File: config.mk
export PLATFORM = asap7
export DESIGN_NAME = alu_nibble_sequencer
export DESIGN_NICKNAME = d
export VERILOG_FILES = /design/src/rtl/alu_nibble_sequencer.sv
export SDC_FILE = /design/constraint.sdc
export NUM_CORES = 1
export LEC_CHECK = 0
export BUFFER_PORTS_ARGS = -buffer_cell BUFx2_ASAP7_75t_R
export CAP_MARGIN = 10
export CORE_MARGIN = 0.75
export CORE_UTILIZATION = 28
export CORNER = TC
export CTS_CLUSTER_DIAMETER = 30
export DETAILED_ROUTE_END_ITERATION = 7
export PLACE_DENSITY = 0.52
export SYNTH_ARGS = -nofsm -noshare
export SYNTH_HDL_FRONTEND = slang
export SYNTH_SLANG_ARGS = --single-unit
File: constraint.sdc
# times in ps, capacitances in fF
create_clock -name clk -period 340 [get_ports clk]
set_input_delay 51 -clock clk [delete_from_list [all_inputs] [get_ports clk]]
set_output_delay 51 -clock clk [all_outputs]
set_load 2 [all_outputs]
File: src/rtl/alu_nibble_sequencer.sv
// Nibble-serial initiator for a 4-bit ALU slice: captures one op/a/b transaction, walks it
// LSB nibble first through the slice with chained carry/compare, and hands back the full word.
module alu_nibble_sequencer #(
    parameter int NIBBLES   = 8,
    parameter bit SLT_FIXUP = 1'b1
) (
    input  logic                   clk,
    input  logic                   rst,
    input  logic                   in_valid,
    output logic                   in_ready,
    input  logic [3:0]             in_op,
    input  logic [4*NIBBLES-1:0]   in_a,
    input  logic [4*NIBBLES-1:0]   in_b,
    output logic [3:0]             alu_op,
    output logic [3:0]             alu_a,
    output logic [3:0]             alu_b,
    output logic                   alu_cy_in,
    output logic                   alu_cmp_in,
    input  logic [3:0]             alu_res,
    input  logic                   alu_cy_out,
    input  logic                   alu_cmp_out,
    output logic [2:0]             nib_idx,
    output logic                   busy,
    output logic                   out_valid,
    input  logic                   out_ready,
    output logic [4*NIBBLES-1:0]   out_d,
    output logic                   out_cmp
);
    localparam int         W    = 4 * NIBBLES;
    localparam logic [2:0] LAST = 3'(NIBBLES - 1);

    typedef enum logic [1:0] {IDLE, RUN, DONE} state_t;

    state_t         state;
    logic [W-1:0]   op_a;
    logic [W-1:0]   op_b;
    logic           cy;
    logic           cmp;

    assign in_ready  = (state == IDLE);
    assign busy      = (state != IDLE);
    assign out_valid = (state == DONE);

    // nib_idx rests at 0 outside RUN, so the slice sees nibble 0 there.
    assign alu_a      = op_a[{nib_idx, 2'b00} +: 4];
    assign alu_b      = op_b[{nib_idx, 2'b00} +: 4];
    assign alu_cy_in  = (nib_idx == 3'd0) ? (alu_op[1] | alu_op[3]) : cy;
    assign alu_cmp_in = (nib_idx == 3'd0) ? 1'b1 : cmp;

    always_ff @(posedge clk or posedge rst) begin
        if (rst) begin
            state   <= IDLE;
            nib_idx <= '0;
            alu_op  <= '0;
            op_a    <= '0;
            op_b    <= '0;
            cy      <= 1'b0;
            cmp     <= 1'b0;
            out_d   <= '0;
            out_cmp <= 1'b0;
        end else begin
            case (state)
                IDLE: begin
                    if (in_valid) begin
                        alu_op  <= in_op;
                        op_a    <= in_a;
                        op_b    <= in_b;
                        nib_idx <= '0;
                        state   <= RUN;
                    end
                end
                RUN: begin
                    out_d[{nib_idx, 2'b00} +: 4] <= alu_res;
                    cy  <= alu_cy_out;
                    cmp <= alu_cmp_out;
                    if (nib_idx == LAST) begin
                        out_cmp <= alu_cmp_out;
                        nib_idx <= '0;
                        state   <= DONE;
                        // Later assignment wins: the whole word is replaced, not just bit 0.
                        if (SLT_FIXUP && alu_op[2:1] == 2'b01)
                            out_d <= {{(W-1){1'b0}}, alu_cmp_out};
                    end else begin
                        nib_idx <= nib_idx + 3'd1;
                    end
                end
                DONE: begin
                    if (out_ready)
                        state <= IDLE;
                end
                default: state <= IDLE;
            endcase
        end
    end
endmodule

* Yosys cells after proc, flatten, opt, wreduce, memory -nomap -nowiden *
Index checks and enable logic that the tools add are counted.

storage, ports and cells
  latch bits = 0
  memory bits (writable) = 0
  memories kept = 0
  input port bits = 78
  register bits = 108
  ROM bits = 0
  word-level logic and storage cells = 43

cells by class
  shifts and indexed selects = 4
  $lt $le $gt $ge = 0
  bitwise operators = 1
  multiply operators = 0
  div/mod/pow operators = 0
  multiplexer cells = 12
  reduce and logical (&&, ||, !) cells = 8
  add/subtract/negate cells = 2
  eq/ne operators = 7

operators with widths
  kind                                                                    number
  32-bit two-way mux                                                      2
  32-bit by 6-bit indexed part select with 4-bit output                   2
  32-bit bitwise mux                                                      1
  4-bit by 7-bit variable shift with 32-bit output, first input constant  1
  4-bit by 7-bit indexed part select with 32-bit output                   1
  5-bit negator with 7-bit output                                         1
  2-bit two-way mux                                                       3
  3-bit two-way mux                                                       2
  2-bit one-hot mux with 3 select lines                                   1
  3-bit one-hot mux with 2 select lines                                   1
  2-bit AND reduction                                                     3
  2-bit by 1-bit == test with 1-bit output, second input constant         2
  2-bit != test, second input constant                                    2
  2-bit nonzero test                                                      2
  3-bit by 1-bit adder with 3-bit output, second input constant           1
  3-bit == test, second input constant                                    1
  3-bit logical NOT                                                       1
  3-bit AND reduction                                                     1
  2-bit == test, second input constant                                    1
  2-bit logical NOT                                                       1
  1-bit two-way mux                                                       2
  2-bit by 1-bit != test with 1-bit output, second input constant         1
  1-bit bitwise OR                                                        1

* Longest topological paths before layout *
Gate-level depths: netlist of the first run.

  depth in word-level cells = 5
  mapped depth = 6
  mapped depth without buffers = 4

* Worst setup path before layout of the first run *
Ideal clock, no wire load.

  path kind = reg-to-output
  start = register nib_idx[1]
  end = output alu_a[1]
  data arrival time = 211.9 ps
  path buffers = 2
  setup slack = 77.1 ps
  cell stages (with the launch flop) = 7
  cells stage by stage = DFFASRHQNx1 BUFx4f INVx1 BUFx2 AO21x1 OA222x2 AOI22x1

on the way
  longest elaborated chain between the ends = 1

RTL lines
  element                                                line  text
  start, declared                                        22    output logic [2:0] nib_idx,
  start signal, assigned                                 84    nib_idx <= nib_idx + 3'd1;
  32-bit by 6-bit indexed part select with 4-bit output  45    assign alu_a = op_a[{nib_idx, 2'b00} +: 4];
  end, declared                                          15    output logic [3:0] alu_a,

Every way passes these cells.

* Worst setup path after layout of the first run *
  start = register nib_idx[1]
  end = output alu_b[3]

on the way
  longest elaborated chain between the ends = 1

RTL lines
  element                                                line  text
  32-bit by 6-bit indexed part select with 4-bit output  46    assign alu_b = op_b[{nib_idx, 2'b00} +: 4];
  end, declared                                          16    output logic [3:0] alu_b,

Every way passes these cells.

==> flow_summary.toml, run 1 <==
[placed_design]
hpwlAfterDp_mm = 1.320
numPortBuffers = 130
place_congestion = 0.5260
placed_area_um2 = 93.05

[clock_network]
cts_buffers = 9
cts_num_sinks = 108
clock_path_buffers = 2
clkSlewWorstSetupHoldPaths_ps = 33
clk-insertion-delay-late_ps = 68
cts_tree = "done"
clockRootBuffer = "BUFx4"
htreeDepth = 3

[logic_synthesis]
synth.distinct_cells = 23
ys_warn_count = 1
synth_area_um2 = 76.05
synth-seq-cells = 108
synth_cells = 505
seq_area_frac_synth_pct = 53.83
synth_area_per_cell_um2 = 0.1506

[cells_and_area]
finalInstanceArea_um2 = 101.6
num_antenna_cells = 0
syn2layout_area_growth_pct = 33.57
final_core_util_pct = 38.07
drive_above_1_share_pct = 44.46
fin_nets = 895

[timing]
finalSetupViolations = 9
hold_violations = 0
setup_tns_ps = -84.96
slew_headroom_pct = 54.35
clock_skew_ps = 5.045
rsz0062_at_grt = "yes"
drv_slew = 0
fin_ws_ps = -15.67
max_clock_freq_ghz = 2.812
worst_slew_pin_slew_ps = 146.1
finalCritPeriodShare_pct = 104.6
timing.final.crit_period_ps = 355.7

[global_routing]
grt_pass1_vias = 5537
grt.overflow.total = 0
grt_usage_pct = 7.093
grt_max_degree = 66
grt_pass1_wl_mm = 2.912

[die]
core-area_um2 = 266.8
die_area_um2 = 323.3
dieHeight_um = 17.98
io_pins = 131
die_w_um = 17.98
rows = 60
start_util_pct = 28.50

[route]
num_vias = 6017
initialDrtViolationCount = 106
drc = 0
drt_pass1_iterations = 4
wl_m3_um = 884
antenna_left = 0
drt_wl_total_mm = 1.885
wl_m2_um = 822
top_layer_used = "M5"
dr_wl_m4_um = 134
vias_per_cell = 6.394
wl_per_cell_um = 2.003

[power]
vdd_drop_max_uv = 5029
p_leak_uw = 0.06729
powerDensity_mw_per_mm2 = 20090

[worst_setup_path]
crit_slowest_cell = "DFFASRHQNx1"
cp_slowest_stage_delay_ps = 74
required_ps = 289
critPathArrivalTime_ps = 305
end_kind = "output port"
worstSetupPathType = "reg2out"
startpoint_type = "register"
crit_chain = "BUFx3 -> BUFx6f -> OR3x1 -> OA211x2 -> AOI22x1 -> BUFx2"
critPathMaxFanout = 18

[outcome]
status = "finished with violations"
violations = "negative setup slack"

[hold_path]
hold_path.class = "in2async"

[flow_run]
cap_violations = 0
state kept, by name, summed over array words and instances, names as in the netlist:
name and flops:
op_a 32, nib_idx 3, out_cmp 1, cy 1, state 2, alu_op 4, op_b 32, cmp 1
out_d 32
worst max-delay path: cells and delay by family (launching register included):
| kind | cells | cell delay (ps) |
|---|---|---|
| flops | 1 | 74 |
| buf+inv | 3 | 78 |
| simple gates | 1 | 30 |
| compound gates | 2 | 53 |
through the flow:
stage / setup slack [ps] / cells / power, uW / hold WS (ps)
finish: -15.67 / 941 / 2040 / 10.26
detailed placement: 27.52 / 846 / 1781 / 57.20
CTS: -19.55 / 926 / 2051 / 0.06339
global placement: 36.04 / 846 / 1782 / 56.83
global route: -27.84 / 941 / 2128 / 9.006
floorplan: 1.044 / 612 / 1551 / 54.75
layer usage:
metal	vias to the layer above	global-route usage (%)
M1	2235	-
M2	3427	17.92
M3	287	13.46
M4	68	2.158
M5	0	1.368
M6	0	0
M7	-	0
placed cells by master (no fill, tap or decap), types with 6 or more instances in the layout:
cell	netlist	routed
OA21x2	72	72
OR3x1	21	21
BUFx2	31	195
AO32x1	28	28
TIEHIx1	1	108
BUFx3	0	20
AO21x1	32	32
INVx1	66	62
AOI22x1	8	8
NAND2x1	73	70
NOR2x1	6	6
OA222x2	6	6
BUFx4	0	10
AND2x2	13	12
OA211x2	18	18
DFFASRHQNx1	108	108
BUFx6f	1	6
cell type report:
type / count / area, um2
Clock buffer: 11 / 1.327
Clock inverter: 4 / 0.3791
Fill cell: 1367 / 165.2
Inverter: 66 / 2.960
Multi-Input combinational cell: 297 / 29.90
Sequential cell: 108 / 40.94
Tap cell: 120 / 3.499
Tie cell: 108 / 4.724
Timing Repair Buffer: 227 / 17.85
synth_stat cells:
library cell  number  share of area (%)
AO22x1             1               0.17
OAI21x1            5               0.77
OR3x1             21                2.4
OA222x2            6                1.4
OA211x2           18                2.8
INVx1             66                3.8
DFFASRHQNx1      108                 54
BUFx4f             1               0.15
AO21x1            32                3.7
NOR2x1             6               0.69
OR3x2              1               0.13
AND2x2            13                1.5
BUFx6f             1               0.19
NAND2x1           73                8.4
OAI22x1            1               0.19
TIEHIx1            1              0.058
AOI22x1            8                1.5
OA21x2            72                9.7
AND3x1             6               0.69
AO32x1            28                4.3
OR2x2              5               0.58
BUFx2             31                3.0
AOI21x1            1               0.15
repair_timing:
action / 4_1_cts / 5_1_grt
hold endpoints to repair: 57 / 20
resized for setup: 23 / 3
setup buffers: 6 / 0
hold buffers: 57 / 15
setup endpoints to repair: 10 / 10
pin swaps: 3 / 5
cloned: 2 / 0
worst paths after layout:
kind                                         endpoint  depth (start not counted)                   start  slack, ps
worst min-delay path            out_d[30]$_DFFE_PP0P_                          3                     rst         10
worst max-delay path                         alu_b[3]                          6  nib_idx[1]$_DFFE_PP0P_        -16
worst min register to register  out_d[28]$_DFFE_PP0P_                          1   out_d[28]$_DFFE_PP0P_         55
worst max register to register  out_d[17]$_DFFE_PP0P_                          6  nib_idx[1]$_DFFE_PP0P_         41
max in group asynchronous         op_a[2]$_DFFE_PP0P_                          4                     rst        205
min in group clk                 out_d[7]$_DFFE_PP0P_                          2              alu_res[3]         12
where the power goes:
group	internal, uW	switching (uW)
Sequential	635	106
Combinational	570	522
Clock	79.4	128
Total	1280	756
cells by family after synthesis:
kind of cell,Yosys count,synth area share (%)
AOI/OAI and AO/OA,172,24.60
and+or+nand+nor,125,14.40
buffers and inverters,99,7.113
other,1,0.05752
DFF,108,53.83
Power figures use the tool's default switching activity.
==> run 2: changes to the inputs <==
- CORE_ASPECT_RATIO: default -> 0.8
- PLACE_DENSITY: 0.52 -> 0.5
- clock period: 340 -> 370 ps (I/O delays scaled with it)
==> run 2 against run 1 <==
- critical path type unchanged
- flip-flop and latch count unchanged
- sequential power decreased by 7.2%
- sequential share of layout area rose by 1.6 points
- count of clock-buffer cells in the layout fell by 1
- critical endpoint is now alu_b[1]
- the run now ends clean
- register-to-register slack about the same
- critical path depth grew 2
==> flow_summary.toml, run 2 (synthesis gave the netlist of run 1 again) <==
[route]
drt_pass1_iterations = 4
initialDrtViolationCount = 156
wl_per_cell_um = 2.229
drt_wl_total_mm = 1.948
vias_per_cell = 6.700
num_vias = 5856
drc = 0
antenna_left = 0

[power]
p_seq_share_pct = 36.4
p_sw_share_pct = 37.35
p_comb_share_pct = 54.9
powerDensity_mw_per_mm2 = 19360
p_int_uw = 1184
p_leak_uw = 0.06432
switching_power_uw = 705.6
vdd_drop_max_uv = 4162
clockPowerShare_pct = 8.7
finalPower_uw = 1889

[worst_setup_path]
startpoint_type = "register"
critPathArrivalTime_ps = 313
worstSetupPathType = "reg2out"
required_ps = 315
critPathMaxFanout = 5
end_kind = "output port"

[clock_network]
clk-insertion-delay-late_ps = 67
cts_tree = "done"
clockRootBuffer = "BUFx4"
cts_num_sinks = 108
clock_path_buffers = 2
htreeDepth = 3
cts_buffers = 9
clkSlewWorstSetupHoldPaths_ps = 30

[timing]
timing.final.crit_period_ps = 368.5
drv_slew = 0
finalSetupViolations = 0
rsz0062_at_grt = "yes"
setup_tns_ps = 0
whs_ps = 5.080
max_clock_freq_ghz = 2.714
worst_slew_pin_slew_ps = 264.9
finalCritPeriodShare_pct = 99.60
clock_skew_ps = 4.723
hold_violations = 0
slew_headroom_pct = 17.23

[cells_and_area]
final_cell_mix = "BUFx2, DFFASRHQNx1, TIEHIx1, OA21x2, NAND2x1"
num_antenna_cells = 0
reg_top3 = "op_a (32), op_b (32), out_d (32)"
drive_above_1_share_pct = 40.34
syn2layout_area_growth_pct = 28.34
final_core_util_pct = 36.35
layout_commonest_cell = "BUFx2"
finalInstanceArea_um2 = 97.60
fin_nets = 841

[die]
die_area_um2 = 323.6
dieHeight_um = 16.24
rows = 54
start_util_pct = 28.33
die_w_um = 19.93
core-area_um2 = 268.5
io_pins = 131

[placed_design]
hpwlAfterDp_mm = 1.431
numPortBuffers = 130
place_congestion = 0.5568
placed_area_um2 = 92.26

[global_routing]
grt_usage_pct = 7.175
grt.overflow.total = 0
grt_pass1_vias = 5264
grt_pass1_wl_mm = 2.881
grt_max_degree = 102

[outcome]
status = "finished clean"

[flow_run]
cap_violations = 0

[hold_path]
hold_path.class = "in2reg"
run 2: changes by cell type in the layout (fill, tap and decap cells not counted), sizes merged:
cell / change
INV: +1
BUF: -56
run 2: final cells by class:
class | count | area [um2]
inverter | 66 | 2.989
multi-input combinational | 297 | 30.06
timing repair buffer | 172 | 14.35
sequential | 108 | 40.94
clock inverter | 4 | 0.3353
clock buffer | 10 | 0.9914
fill | 1344 | 170.9
tap | 108 | 3.149
tie | 108 | 4.724
timing repair inverter | 1 | 0.05832
run 2: worst max-delay path: stages (launching register included):
cell	delay [ps]
DFFASRHQNx1	70
BUFx3	27
BUFx6f	20
BUFx6f	19
AND2x4	17
AO21x1	21
OA222x2	31
AOI22x1	16
BUFx3	22
run 2: power by group through the flow:
stage / clock [uW] / sequential, uW / combinational [uW]
detailed placement: 0 / 708 / 927
global placement: 0 / 709 / 919
floorplan: 0 / 680 / 746
global route: 177 / 699 / 1090
CTS: 168 / 690 / 956
finish: 164 / 688 / 1040
run 2: metal layers:
layer | share of wire [%] | track usage, % | wire length [um] | vias up
M3 | 43 | 12.39 | 847 | 353
M4 | 9.4 | 2.479 | 183 | 66
M5 | 2.6 | 1.790 | 50 | 0
M1 | - | - | - | 2126
M2 | 44 | 18.92 | 866 | 3311
M6 | 0 | 0 | 0 | 0
M7 | 0 | 0 | 0 | -
run 2: worst paths after layout:
check	startpoint	endpoint	slack, ps	cells past startpoint
worst min-delay path	in_a[25]	op_a[25]$_DFFE_PP0P_	5	2
worst max register to register	state[1]$_DFFE_PP0P_	op_b[3]$_DFFE_PP0P_	43	5
min in group asynchronous	rst	out_d[17]$_DFFE_PP0P_	6	2
worst max-delay path	nib_idx[1]$_DFFE_PP0P_	alu_b[1]	1	8
worst min register to register	out_d[29]$_DFFE_PP0P_	out_d[29]$_DFFE_PP0P_	56	1
max in group asynchronous	rst	op_a[23]$_DFFE_PP0P_	249	3
run 2: repair_timing:
action,in CTS,in global routing
gates resized for setup,5,32
hold buffers,0,9
gates cloned,0,3
hold endpoints to repair,0,9
setup buffers,7,12
pin swaps,0,14
setup endpoints to repair,10,7
run 2: per-stage QoR:
stage          setup slack (ps)  instances
2_1_floorplan             26.54        612
3_3_place_gp              25.57        829
3_5_place_dp              14.92        829
4_1_cts                   1.732        850
5_1_grt                  -10.91        874
6_report                  1.487        874
